<file path="src/rtl/loader_pkg.sv">
// Shared constants and state encoding for the boot-time program loader.
package loader_pkg;

    localparam int CNT_W          = 16;
    localparam int BYTES_PER_WORD = 4;

    typedef enum logic [2:0] {
        HDR0,
        HDR1,
        DATA,
        WRITE,
        HOLD,
        RUN,
        ERR,
        CKSUM
    } state_t;

endpackage

</file>
<file path="src/rtl/byte_word_packer.sv">
// Packs accepted bytes little-endian into a 32-bit word and flags the 4th byte.
// With LOADER_CHECKSUM_EN defined it also keeps the running XOR of the stream.
module byte_word_packer
    import loader_pkg::*;
(
    input  logic        clk,
    input  logic        rst,
    input  logic        idx_clr,
    input  logic        byte_en,
    input  logic [7:0]  byte_in,
    output logic [31:0] word,
    output logic        word_valid
`ifdef LOADER_CHECKSUM_EN
    ,
    input  logic        xor_en,
    input  logic        xor_init,
    output logic [7:0]  xor_acc
`endif
);

    localparam int IDX_W = $clog2(BYTES_PER_WORD);

    logic [IDX_W-1:0] byte_idx;

    assign word_valid = byte_en && (byte_idx == IDX_W'(BYTES_PER_WORD - 1));

    // byte_idx wraps back to 0 naturally after the last byte of a word
    always_ff @(posedge clk or negedge rst) begin
        if (!rst) begin
            byte_idx <= '0;
            word     <= '0;
        end else begin
            if (idx_clr) begin
                byte_idx <= '0;
            end else if (byte_en) begin
                byte_idx <= byte_idx + 1'b1;
            end
            if (byte_en) begin
                word[{byte_idx, 3'b000} +: 8] <= byte_in;
            end
        end
    end

`ifdef LOADER_CHECKSUM_EN
    // The first header byte restarts the XOR so a reload never inherits old state
    always_ff @(posedge clk or negedge rst) begin
        if (!rst) begin
            xor_acc <= '0;
        end else if (xor_init) begin
            xor_acc <= byte_in;
        end else if (xor_en) begin
            xor_acc <= xor_acc ^ byte_in;
        end
    end
`endif

endmodule

</file>
<file path="src/rtl/prog_loader.sv">
// Boot loader: byte stream -> imem words, holding the CPU in reset until done.
// Optional trailing XOR checksum byte enabled by LOADER_CHECKSUM_EN.
module prog_loader
    import loader_pkg::*;
#(
    parameter int ADDR_W   = 8,
    parameter int RST_HOLD = 2
) (
    input  logic              clk,
    input  logic              rst,
    input  logic              start,
    input  logic              in_valid,
    input  logic [7:0]        in_data,
    output logic              in_ready,
    output logic              imem_we,
    output logic [ADDR_W-1:0] imem_addr,
    output logic [31:0]       imem_wdata,
    output logic              cpu_rst,
    output logic              load_done,
    output logic              load_err
);

    localparam int          HOLD_W = (RST_HOLD < 2) ? 1 : $clog2(RST_HOLD + 1);
    localparam logic [31:0] CAP    = 32'd1 << ADDR_W;
`ifdef LOADER_CHECKSUM_EN
    localparam state_t AFTER_DATA = CKSUM;
`else
    localparam state_t AFTER_DATA = HOLD;
`endif

    state_t            state, state_nx;
    logic [7:0]        cnt_lo;
    logic [CNT_W-1:0]  n_words, word_cnt, word_cnt_inc, n_hdr;
    logic [HOLD_W-1:0] hold_cnt;
    logic              too_big, last_word, restart, word_valid, byte_en, hdr1_acc;
`ifdef LOADER_CHECKSUM_EN
    logic [7:0]        xor_acc;
`endif

    assign n_hdr        = {in_data, cnt_lo};
    assign too_big      = {{(32 - CNT_W){1'b0}}, n_hdr} > CAP;
    assign word_cnt_inc = word_cnt + 1'b1;
    assign last_word    = (word_cnt_inc == n_words);
    assign restart      = start && (state == RUN || state == ERR);
    assign byte_en      = (state == DATA) && in_valid;
    assign hdr1_acc     = (state == HDR1) && in_valid;
    assign imem_we      = (state == WRITE);
    assign load_done    = (state == RUN);

    byte_word_packer u_packer (
        .clk        (clk),
        .rst        (rst),
        .idx_clr    (hdr1_acc),
        .byte_en    (byte_en),
        .byte_in    (in_data),
        .word       (imem_wdata),
        .word_valid (word_valid)
`ifdef LOADER_CHECKSUM_EN
        ,
        .xor_en     (in_valid && in_ready && state != CKSUM),
        .xor_init   ((state == HDR0) && in_valid),
        .xor_acc    (xor_acc)
`endif
    );

    always_comb begin
        state_nx = state;
        in_ready = 1'b0;
        case (state)
            HDR0: begin
                in_ready = 1'b1;
                if (in_valid) state_nx = HDR1;
            end
            HDR1: begin
                in_ready = 1'b1;
                if (in_valid) begin
                    if (n_hdr == '0)  state_nx = AFTER_DATA;
                    else if (too_big) state_nx = ERR;
                    else              state_nx = DATA;
                end
            end
            DATA: begin
                in_ready = 1'b1;
                if (word_valid) state_nx = WRITE;
            end
            WRITE: state_nx = last_word ? AFTER_DATA : DATA;
            HOLD:  if (hold_cnt <= HOLD_W'(1)) state_nx = RUN;
            RUN:   if (start) state_nx = HDR0;
            ERR:   if (start) state_nx = HDR0;
`ifdef LOADER_CHECKSUM_EN
            CKSUM: begin
                in_ready = 1'b1;
                if (in_valid) state_nx = (in_data == xor_acc) ? HOLD : ERR;
            end
`endif
            default: state_nx = HDR0;
        endcase
    end

    // cpu_rst is registered: it drops one cycle after entering RUN and rises on the start edge
    always_ff @(posedge clk or negedge rst) begin
        if (!rst) begin
            state     <= HDR0;
            cnt_lo    <= '0;
            n_words   <= '0;
            word_cnt  <= '0;
            imem_addr <= '0;
            hold_cnt  <= '0;
            cpu_rst   <= 1'b1;
            load_err  <= 1'b0;
        end else begin
            state   <= state_nx;
            cpu_rst <= !(state == RUN && !start);
            if ((state == HDR0) && in_valid) cnt_lo <= in_data;
            if (hdr1_acc) begin
                n_words  <= n_hdr;
                word_cnt <= '0;
            end
            if (state == WRITE) begin
                imem_addr <= imem_addr + 1'b1;
                word_cnt  <= word_cnt_inc;
            end
            if (state_nx == HOLD && state != HOLD) begin
                hold_cnt <= HOLD_W'(RST_HOLD);
            end else if (state == HOLD && hold_cnt != '0) begin
                hold_cnt <= hold_cnt - 1'b1;
            end
            if (restart) begin
                imem_addr <= '0;
                load_err  <= 1'b0;
            end
            if (state_nx == ERR && state != ERR) load_err <= 1'b1;
        end
    end

endmodule

</file>
<file path="config.mk">
export PLATFORM = ihp-sg13g2
export DESIGN_NAME = prog_loader
export DESIGN_NICKNAME = d
export VERILOG_FILES = /design/src/rtl/loader_pkg.sv /design/src/rtl/byte_word_packer.sv /design/src/rtl/prog_loader.sv
export SDC_FILE = /design/constraint.sdc
export NUM_CORES = 1
export LEC_CHECK = 0
export BUFFER_PORTS_ARGS = -buffer_cell sg13g2_buf_2
export CAP_MARGIN = 15
export CORE_UTILIZATION = 45
export DETAILED_ROUTE_END_ITERATION = 8
export PLACE_DENSITY = 0.78
export RECOVER_POWER = 100
export SKIP_CTS_REPAIR_TIMING = 1
export SYNTH_ARGS = -nofsm -noshare
export SYNTH_HDL_FRONTEND = slang
export SYNTH_SLANG_ARGS = --single-unit
</file>
<file path="constraint.sdc">
create_clock -name clk -period 1.4 [get_ports clk]
set_input_delay 0 -clock clk [delete_from_list [all_inputs] [get_ports clk]]
set_output_delay 0 -clock clk [all_outputs]
set_load 0.005 [all_outputs]
</file>
* After elaboration in Yosys (flattened, before gate mapping)
Index checks and enable logic that the tools add are counted.
** Storage, ports and cells
- Register bits after elaboration :: 89
- Bits in latches :: 0
- Bits in writable memories :: 0
- Bits in read-only memories :: 0
- Input bits :: 12
- Logic and storage cells :: 74
- Memories :: 0
** Operators by class
- Add/subtract/negate cells :: 5
- Multiply operators :: 0
- Divide/modulo/power cells :: 0
- Order comparisons :: 2
- Equality and inequality tests :: 12
- Shift-type cells :: 2
- Mux-type cells :: 21
- Bitwise logic cells :: 0
- Reduce and logical (&&, ||, !) cells :: 22
** Operator list (count)
- $bwmux W32 :: 1
- $mux W16 :: 2
- $shift A8 B7 Y32 const A :: 1
- $shiftx A8 B7 Y32 :: 1
- $mux W3 :: 8
- $pmux W3 S6 :: 1
- $add A16 B1 Y16 const B :: 1
- $eq A16 B16 Y1 :: 1
- $gt A16 B9 Y1 const B :: 1
- $logic_not A16 Y1 :: 1
- $mux W8 :: 2
- $eq A3 B3 Y1 const B :: 5
- $reduce_bool A2 Y1 :: 6
- $logic_and A1 B1 Y1 :: 9
- $add A8 B1 Y8 const B :: 1
- $mux W2 :: 4
- $neg A5 Y7 :: 1
- $eq A3 B2 Y1 const B :: 2
- $ne A3 B3 Y1 const B :: 2
- $eq A3 B1 Y1 const B :: 1
- $logic_not A3 Y1 :: 1
- $mux W1 :: 3
- $reduce_or A3 Y1 :: 1
- $add A2 B1 Y2 const B :: 1
- 6 further kinds :: 7

* Depth between registers and ports, before layout
Gate-level depths: netlist of the first run.
- Depth after elaboration :: 8
- Gate-level depth with buffers :: 8

* Hierarchy
From an unflattened synthesis of the first run, not the netlist that was laid out.
** Second synthesis, totals
- Cell total of the unflattened synthesis :: 402
- Area, all modules :: 7930.7 um2
** Modules (own cells, without submodules)
- prog_loader :: instances 1, cells each 323, area each 5550.2 um2, sequential area each 2694.4 um2
- byte_word_packer :: instances 1, cells each 79, area each 2380.5 um2, sequential area each 1665.6 um2

* Worst setup path before layout of the first run
No wires, ideal clock.
- Kind :: reg2reg
- From :: register word_cnt[6]
- To :: register hold_cnt[0]
- Library setup time :: 0.118 ns
- Arrival :: 1.400 ns
- Required time :: 1.282 ns
- Slack :: -0.118 ns
- Cell stages (with the launch flop) :: 8
- Clock period less this slack :: 1.518 ns
- Cells stage by stage :: dfrbpq_1 > buf_16 > nand4_1 > nor4_2 > mux2_2 > a221oi_1 > nand4_1 > and3_1
** On the way
- Longest elaborated chain between the ends :: 7
- Elaborated cells between the ends (all ways) :: 8
** RTL lines
- from (decl) :: line prog_loader.sv:33 : logic [CNT_W-1:0] n_words, word_cnt, word_cnt_inc, n_hdr;
- from (signal assigned) :: line prog_loader.sv:121 : word_cnt <= word_cnt_inc;
- $add A16 B1 Y16 * :: line prog_loader.sv:42 : assign word_cnt_inc = word_cnt + 1'b1;
- $eq A16 B16 Y1 * :: line prog_loader.sv:43 : assign last_word = (word_cnt_inc == n_words);
- $mux W3 * :: line prog_loader.sv:86 : WRITE: state_nx = last_word ? AFTER_DATA : DATA;
- $pmux W3 S6 * :: line prog_loader.sv:69 : case (state)
- $eq A3 B3 Y1 * :: line prog_loader.sv:123 : if (state_nx == HOLD && state != HOLD) begin
- $logic_and A1 B1 Y1 * :: line prog_loader.sv:123
- $mux W2 or $reduce_bool A2 Y1 (tied branches)
- to (signal assigned) :: line prog_loader.sv:124 : hold_cnt <= HOLD_W'(RST_HOLD);
- to (signal assigned) :: line prog_loader.sv:126 : hold_cnt <= hold_cnt - 1'b1;
- to (decl) :: line prog_loader.sv:34 : logic [HOLD_W-1:0] hold_cnt;
Every way passes the cells marked *; elsewhere a longest branch is shown, timed or not.
A chain may end at the register's enable or synchronous reset.

* Worst setup path in the final report of the first run
- From :: register word_cnt[2]
- To :: register hold_cnt[0]
Same word-level chain as after synthesis.

==> reports/metrics.cfg, run 1 <==
[run_status]
violations=fanout limit, setup timing
status=finished, violations left

[power_and_ir_drop]
power.leakage_uw=0.5820
p_per_area_mw_per_mm2=940.7
finalPower_uw=8864
max-vdd-ir-drop_mv=7.020

[sta]
rsz0062_at_grt=true
tns_ns=-0.04152
period_share_pct=103.0
fin_crit_ns=1.441
skew_ns=0.006534
worstMarginPinSlew_ns=0.3394
fmax_mhz=693.8
drv_slew=0
drv_fanout=1
setup_violations=2
hold_viol_final=0
postLayoutSetupSlackWorst_ns=-0.04135
slew_headroom_pct=86.46
whs_ns=0.03214

[layout]
postLayoutCellArea_sq_mm=0.009422
utilization_pct=52.80
drive_gt1_share_pct=10.70
nets=568
diodes=0
area_growth_pct=14.28

[worst_setup_path]
critPathMaxStageDelay_ns=0.20
r2r_slack_ns=-0.04
path_max_fanout=3
path_common_cell=nand4_1
crit_type=reg2reg
critPathBufInv=2
critPathTopFamily=simple AND/OR/NAND/NOR gates
crit_required_ns=1.62
startpoint=word_cnt[2]
slowest_stage=mux2_2
rr_worst_depth=8
crit_chain=nand4_1 -> buf_1 -> nor4_2 -> buf_2 -> mux2_2 -> a221oi_1 -> nand4_1 -> and3_1
startpoint_type=register
cp.arrival_ns=1.67
worstReg2RegStart=word_cnt[2]
cp-end-kind=register
worstReg2RegEnd=hold_cnt[0]

[logic_synthesis]
syn_nets=442
ys.warnings.count=1
synth_cells=430
ys_seq_area_share_pct=52.88
synthFlopType=dfrbpq_1
yosysTopAreaCell=dfrbpq_1
synth_cell_types=35
synthTopCellsByArea=dfrbpq_1, mux2_1, o21ai_1, nand2_1, nor2_1
syn-cell-area_sq_mm=0.008245
synth_top_cell_area_share_pct=52.88
syn_avg_cell_area_sq_um=19.17
synth_seq_cells=89

[floorplanning]
core_sq_mm=0.01784
die_height_microns=170.4
dieWidth_microns=170.4
io_pins=57
die_area_sq_mm=0.02902
initial_core_util_pct=46.20
rows=35
tapCellCount=0

[detailed_routing]
drtIter0Drc=194
avgViaCountPerCell=6.262
vias=3513
ant_nets=0
drcViolationCount=0
avgRoutedWirePerCell_microns=26.23
firstDrtPassIters=4
routed_wl_mm=14.72

[cts]
cts_tree=done
clock_sinks=89
htree_levels=4
clockBufferDepth=2
cts_buffers=17
clkTransAtPathRegs_ns=0.04
clk_latency_ns=0.34
root_buffer=buf_4

[grt]
metal4_usage_pct=0
grt_use_metal2_pct=16.64
grt_pass1_wl_mm=22.64
grt_pass1_vias=3494
antenna_found_initial=0
groute.usage.overall_pct=6.833
busiest_layer=Metal2
grt-ovfl-total=0
grt_max_degree=17
metal3_usage_pct=11.24

[hold_path]
min_to=n_words[9]
whs_path_depth=4
hp-class=in2reg
min_from=in_data[1]

[placed_design]
dpl_cell_area_sq_mm=0.008802
post-dp-hpwl_mm=11.10
port_buffers=56
gp_congestion=0.5351

[job]
maxCapViolCount=0

how the worst max path moves through the flow:
| stage | cells past startpoint | end | slack, ns |
|---|---|---|---|
| 2_1_floorplan | 7 | hold_cnt[0] | -0.05 |
| 3_3_place_gp | 6 | hold_cnt[0] | 0.01 |
| 3_5_place_dp | 7 | hold_cnt[0] | -0.08 |
| 4_1_cts | 7 | hold_cnt[0] | -0.08 |
| 5_1_grt | 8 | hold_cnt[0] | -0.12 |
| 6_report | 8 | hold_cnt[0] | -0.04 |
power by group:
| group | internal (uW) | switching, uW |
|---|---|---|
| logic | 1110 | 956 |
| clock network | 876 | 642 |
| registers | 4820 | 461 |
per-layer routing:
| metal | part of all wire [%] | up-vias | wire [microns] |
|---|---|---|---|
| Metal2 | 52 | 1610 | 7708 |
| Metal5 | 0 | - | 0 |
| Metal1 | - | 1822 | - |
| Metal4 | 2.9 | 0 | 424 |
| Metal3 | 45 | 81 | 6585 |
tightest hold or removal path: stages:
cell	delay, ns
buf_2	0.07
buf_1	0.16
nand2_1	0.07
o21ai_1	0.04
logic make-up after synthesis:
logic type / Yosys count / synth area share (%)
AOI/OAI and AO/OA: 70 / 8.318
and+or+nand+nor: 142 / 15.89
DFF: 89 / 52.88
buffers and inverters: 49 / 6.228
xor gates and xnor gates: 22 / 3.873
muxes: 58 / 12.81
sequential cells by signal, summed over array words and instances, names as in the netlist:
signal,count
u_packer.word,32
n_words,16
word_cnt,16
cnt_lo,8
imem_addr,8
state,3
hold_cnt,2
u_packer.byte_idx,2
cpu_rst,1
load_err,1
cell type report:
type,count,area [sq um]
Fill cell,977,8422
Multi-Input combinational cell,292,3382
Clock buffer,17,391.9
Sequential cell,89,4373
Clock inverter,7,38.10
Inverter,12,67.13
Timing Repair Buffer,144,1170
synthesized netlist by cell type (2+ instances only):
| master | instances |
|---|---|
| dfrbpq_1 | 89 |
| mux2_1 | 56 |
| o21ai_1 | 42 |
| nand2_1 | 32 |
| nor2_1 | 30 |
| buf_1 | 23 |
| a21oi_1 | 16 |
| nand3_1 | 14 |
| xnor2_1 | 13 |
| inv_1 | 12 |
| nand2b_1 | 10 |
| xor2_1 | 9 |
| nand4_1 | 8 |
| buf_8 | 7 |
| nor3_1 | 7 |
| a221oi_1 | 6 |
| and3_1 | 6 |
| nor2b_1 | 6 |
| nor4_1 | 6 |
| and2_1 | 5 |
| a21o_1 | 4 |
| nand3b_1 | 4 |
| buf_2 | 3 |
| buf_4 | 3 |
| a22oi_1 | 2 |
| and4_1 | 2 |
| mux2_2 | 2 |
| nor2_2 | 2 |
| nor3_2 | 2 |
| nor4_2 | 2 |
| or2_1 | 2 |
| or3_1 | 2 |
through the flow:
stage,instances,setup WS (ns)
after floorplan,430,-0.04843
after global placement,515,0.01167
after detailed placement,515,-0.07905
after CTS,539,-0.07558
after global routing,561,-0.1176
final,561,-0.04135
cells in the final DEF (no fill, tap or decap), drive strengths merged, types with 8 or more instances in the layout:
| master | instances |
|---|---|
| xor2 | 9 |
| nand3 | 14 |
| nor4 | 8 |
| dlygate4sd3 | 9 |
| buf | 152 |
| o21ai | 42 |
| a21oi | 16 |
| inv | 19 |
| nand4 | 8 |
| dfrbpq | 89 |
| nand2b | 11 |
| nor3 | 9 |
| nand2 | 32 |
| xnor2 | 13 |
| mux2 | 58 |
| nor2 | 32 |
(Power assumes the default switching activity.)
==> run 2, diff against run 1 <==
- CORE_ASPECT_RATIO: not set -> 1.5
==> reports/metrics.cfg, run 2 (synthesized netlist as in run 1, its figures left out) <==
[run_status]
status=finished, violations left
violations=fanout limit, setup timing

[cts]
cts_buffers=17  ; unchanged
root_buffer=buf_8
clock_sinks=89  ; unchanged
clk_latency_ns=0.29  ; -0.05 ns
htree_levels=4  ; unchanged
clockBufferDepth=2  ; unchanged
clkTransAtPathRegs_ns=0.03  ; about the same
cts_tree=done

[sta]
drv_fanout=1  ; unchanged
postLayoutSetupSlackWorst_ns=-0.004947  ; +0.03640 ns
period_share_pct=100.4  ; -2.6 points
fin_crit_ns=1.405  ; -0.03640 ns
drv_slew=0  ; unchanged
setup_violations=1  ; -1
hold_viol_final=0  ; unchanged
skew_ns=0.005330  ; -0.001203 ns
fmax_mhz=711.8  ; +2.6%
slew_headroom_pct=85.94  ; -0.52 points
worstMarginPinSlew_ns=0.3526  ; +0.01315 ns
rsz0062_at_grt=true

[layout]
drive_gt1_share_pct=10.41  ; -0.28 points
top_regs=u_packer.word x32, n_words x16, word_cnt x16
most-common-layout-cells=buf_1, dfrbpq_1, mux2_1
nets=564  ; -0.70%
ff_latch_area_sq_mm=0.004367  ; -0.12%
multi_input_area_sq_mm=0.003378  ; -0.11%
layout_commonest_cell=buf_1
utilization_pct=54.42  ; +1.6 points
top_register=u_packer.word
diodes=0  ; unchanged
largest_register_ff_count=32  ; unchanged
fillers=950  ; -2.8%
area_growth_pct=17.94

[grt]
grt-ovfl-total=0  ; unchanged
antenna_found_initial=0  ; unchanged
grt_pass1_vias=3515  ; +0.60%
groute.usage.overall_pct=7.302  ; +0.47 points
grt_max_degree=17  ; unchanged
grt_pass1_wl_mm=23.72  ; +4.7%

[worst_setup_path]
path_max_fanout=4  ; +1
critPathMaxStageDelay_ns=0.22  ; +0.02 ns
crit_required_ns=1.57  ; -0.05 ns
startpoint_type=register
slowest_stage=a221oi_1
critPathBufInv=2  ; unchanged
cp.arrival_ns=1.58  ; -0.09 ns
critPathTopFamily=simple AND/OR/NAND/NOR gates
cp-end-kind=register
crit_type=reg2reg
crit_chain=nand3_1 -> nor3_2 -> buf_1 -> a221oi_1 -> a221oi_1 -> buf_1 -> and4_1 -> o21ai_1

[power_and_ir_drop]
p_per_area_mw_per_mm2=1014  ; +7.8%
power.leakage_uw=0.5758  ; -1.1%
max-vdd-ir-drop_mv=12.33  ; +76%
finalPower_uw=9859  ; +11%

[detailed_routing]
vias=3565  ; +1.5%
ant_nets=0  ; unchanged
avgViaCountPerCell=6.400  ; +2.2%
firstDrtPassIters=4  ; unchanged
avgRoutedWirePerCell_microns=27.29  ; +4.0%
drcViolationCount=0  ; unchanged
routed_wl_mm=15.20  ; +3.3%
drtIter0Drc=248  ; +28%

[job]
maxCapViolCount=0  ; unchanged

[placed_design]
dp_slack_ns=-0.05708  ; +0.02197 ns
gp_congestion=0.5332  ; -0.36%
port_buffers=56  ; unchanged
post-dp-hpwl_mm=11.72  ; +5.6%

[floorplanning]
tapCellCount=0  ; unchanged
core_sq_mm=0.01787  ; +0.12%
die_height_microns=200.8  ; +18%
die_area_sq_mm=0.02922  ; +0.68%
initial_core_util_pct=46.15  ; -0.056 points
dieWidth_microns=145.5  ; -15%
rows=43  ; +23%
io_pins=57  ; unchanged

[hold_path]
hp-class=in2reg

==> run 2: changes by cell type in the layout (fill, tap and decap cells not counted), sizes merged <==
| cell | before | now |
|---|---|---|
| dlygate4sd3 | 9 | 6 |
| buf | 152 | 151 |
==> run 2: worst register-to-register path, stage delays in order (launching register included) <==
cell	delay, ns
dfrbpq_1	0.19
nand3_1	0.15
nor3_2	0.18
buf_1	0.12
a221oi_1	0.07
a221oi_1	0.22
buf_1	0.13
and4_1	0.17
o21ai_1	0.06
==> run 2: routing by layer <==
metal / track usage, % / routed length [microns] / vias to the layer above
Metal1: - / - / 1815
Metal2: 22.09 / 9109 / 1657
Metal3: 8.622 / 5398 / 93
Metal4: 0.5028 / 690 / 0
Metal5: 0 / 0 / -
==> run 2: where the power goes <==
part	internal, uW	switching [uW]
registers	4830	482
logic	1100	970
clock network	1720	762
==> run 2: area by class of cell <==
class                           count  share of cell area [%]
Sequential cell                    89                   44.92
Multi-Input combinational cell    292                   34.75
Timing Repair Buffer              140                   11.57
Clock buffer                       17                   7.707
Inverter                           12                  0.6718
Clock inverter                      7                  0.3919
==> run 2: worst paths after layout <==
check / start / end / slack, ns / depth (start not counted)
min in group asynchronous: rst / u_packer.word[29] / 0.12 / 2
max in group asynchronous: rst / word_cnt[8] / 0.87 / 3
worst min register to register: load_err / load_err / 0.30 / 2
worst max-delay path: word_cnt[1] / state[1] / -0.005 / 8
worst min-delay path: in_data[4] / n_words[12] / 0.06 / 4
worst max register to register: word_cnt[1] / state[1] / -0.005 / 8
==> run 2: stage by stage <==
step | area (sq um) | instances | hold slack [ns] | TNS, ns
after floorplan | 8246 | 430 | 0.09701 | -0.05365
after global placement | 8843 | 521 | 0.2150 | -0.09254
after detailed placement | 8843 | 521 | 0.2248 | -0.1659
after CTS | 9631 | 545 | -0.08976 | -0.2232
after global routing | 9723 | 557 | 0.06895 | -0.7327
final | 9723 | 557 | 0.05761 | -0.004947
==> run 3, diff against run 2 <==
- CORE_ASPECT_RATIO: 1.5 -> 1.25
==> reports/metrics.cfg, run 3 (synthesized netlist as in run 1, its figures left out) <==
[power_and_ir_drop]
finalPower_uw=9878  ; +0.20%
power_frac_clock_pct=25.3  ; about the same
power.internal_uw=7641  ; about the same
p_comb_share_pct=21.0  ; about the same
p_per_area_mw_per_mm2=1013  ; -0.13%
max-vdd-ir-drop_mv=17.74  ; +44%
swShare_pct=22.65  ; +0.19 points
power.net_switching_uw=2237  ; +1.0%
power.leakage_uw=0.5717  ; -0.71%
power_frac_seq_pct=53.8  ; about the same

[sta]
postLayoutSetupSlackWorst_ns=-0.02328  ; -0.01833 ns
whs_ns=0.07958  ; +0.02196 ns
drv_slew=0  ; unchanged
period_share_pct=101.7  ; +1.3 points
slew_headroom_pct=86.37  ; +0.43 points
hold_viol_final=0  ; unchanged
worstMarginPinSlew_ns=0.3419  ; -0.01072 ns
rsz0062_at_grt=true
skew_ns=0.008017  ; +0.002687 ns
fin_crit_ns=1.423  ; +0.01833 ns
drv_fanout=1  ; unchanged
setup_violations=1  ; unchanged
fmax_mhz=702.6  ; -1.3%

[job]
maxCapViolCount=0  ; unchanged

[worst_setup_path]
cp.arrival_ns=1.61  ; +0.03 ns
cp-end-kind=register
startpoint=word_cnt[7]
critPathBufInv=2  ; unchanged
cp-endpoint=hold_cnt[0]
path_max_fanout=3  ; -1
startpoint_type=register
worstReg2RegEnd=hold_cnt[0]
path_common_cell=nand4_1
rr_worst_depth=8  ; unchanged
r2r_slack_ns=-0.02  ; -0.02 ns
critPathMaxStageDelay_ns=0.20  ; -0.02 ns
crit_chain=nand4_1 -> buf_4 -> nor4_2 -> buf_2 -> mux2_2 -> a221oi_1 -> nand4_1 -> and3_1
cp_num_cells=8  ; unchanged
crit_type=reg2reg
slowest_stage=mux2_2
critPathTopFamily=simple AND/OR/NAND/NOR gates
crit_required_ns=1.58  ; about the same
worstReg2RegStart=word_cnt[7]

[grt]
grt_pass1_wl_mm=23.23  ; -2.0%
grt_max_degree=17  ; unchanged
grt-ovfl-total=0  ; unchanged
grt_pass1_vias=3517  ; +0.057%
antenna_found_initial=0  ; unchanged
groute.usage.overall_pct=7.101  ; -0.20 points

[floorplanning]
tapCellCount=0  ; unchanged
die_area_sq_mm=0.02908  ; -0.47%
core_sq_mm=0.01776  ; -0.59%
rows=39  ; -9.3%
dieWidth_microns=156.1  ; +7.2%
io_pins=57  ; unchanged
initial_core_util_pct=46.42  ; +0.27 points
die_height_microns=186.3  ; -7.2%

[placed_design]
dpl_cell_area_sq_mm=0.008833  ; -0.12%
gp_congestion=0.5242  ; -1.7%
dp_cells=515  ; -1.2%
post-dp-hpwl_mm=11.33  ; -3.3%
port_buffers=56  ; unchanged

[detailed_routing]
drtIter0Drc=282  ; +14%
firstDrtPassIters=4  ; unchanged
ant_nets=0  ; unchanged
vias=3621  ; +1.6%
routed_wl_mm=15.28  ; +0.55%
avgViaCountPerCell=6.536  ; +2.1%
avgRoutedWirePerCell_microns=27.58  ; +1.1%
drcViolationCount=0  ; unchanged

[layout]
fillers=930  ; -2.1%
diodes=0  ; unchanged
nets=561  ; -0.53%
multi_input_area_sq_mm=0.003382  ; +0.11%
drive_gt1_share_pct=10.29  ; -0.12 points
top_regs=u_packer.word x32, n_words x16, word_cnt x16
layout_commonest_cell=buf_1
largest_register_ff_count=32  ; unchanged
most-common-layout-cells=buf_1, dfrbpq_1, mux2_1
postLayoutCellArea_sq_mm=0.009756  ; +0.34%
layoutNonFillerInstCount=554  ; -0.54%
ff_latch_area_sq_mm=0.004364  ; about the same
top_register=u_packer.word
area_growth_pct=18.33

[cts]
clockBufferDepth=2  ; unchanged
htree_levels=4  ; unchanged
root_buffer=buf_8
cts_tree=done
clock_sinks=89  ; unchanged
clkTransAtPathRegs_ns=0.03  ; about the same
clk_latency_ns=0.29  ; about the same
cts_buffers=17  ; unchanged

[run_status]
violations=fanout limit, setup timing
status=finished, violations left

[hold_path]
min_from=in_data[1]
hp-class=in2reg

==> run 3: cell types whose count changed in the layout (fill, tap and decap cells not counted), sizes merged <==
cell and change:
dlygate4sd3 +4, buf -7
==> run 3: final cells by class <==
| type | count | share of cell area (%) |
|---|---|---|
| clock buffers | 17 | 7.681 |
| multi-input cells | 292 | 34.67 |
| repair buffers | 137 | 11.85 |
| inverters | 12 | 0.6881 |
| clock inverters | 7 | 0.3906 |
| flip-flops and latches | 89 | 44.73 |
==> run 3: how the worst min path moves through the flow <==
stage / end / slack (ns) / cells past startpoint
floorplan: cnt_lo[0] / 0.1 / 0
global placement: u_packer.word[4] / 0.20 / 1
detailed placement: u_packer.word[4] / 0.20 / 1
CTS: u_packer.word[4] / -0.12 / 1
global route: n_words[9] / 0.08 / 4
finish: n_words[9] / 0.08 / 4
==> run 3: power groups by stage <==
| stage | Combinational [uW] | Sequential, uW | Clock [uW] |
|---|---|---|---|
| floorplan | 1470 | 5180 | 0 |
| global placement | 2050 | 5290 | 0 |
| detailed placement | 2130 | 5320 | 0 |
| CTS | 2150 | 5310 | 2530 |
| global route | 2290 | 5410 | 2630 |
| finish | 2070 | 5310 | 2500 |
==> run 3: routing by layer <==
metal | vias to the layer above | track usage (%) | routed length [microns]
Metal5 | - | 0 | 2
Metal4 | 2 | 0.2363 | 605
Metal3 | 114 | 9.990 | 6040
Metal2 | 1701 | 19.28 | 8635
Metal1 | 1804 | - | -
==> run 3: stage by stage <==
stage	TNS, ns	util (%)	setup WS, ns
after floorplan	-0.05365	-	-0.04843
after global placement	-0.004535	49.73	-0.004535
after detailed placement	-0.05767	49.73	-0.03705
after CTS	-0.09741	54.16	-0.04858
after global routing	-2.462	54.93	-0.1386
final	-0.02328	54.93	-0.02328
==> run 3: tightest hold or removal path, cell delays in order <==
cell     delay, ns
buf_2         0.07
buf_1         0.16
nand2_1       0.07
o21ai_1       0.04
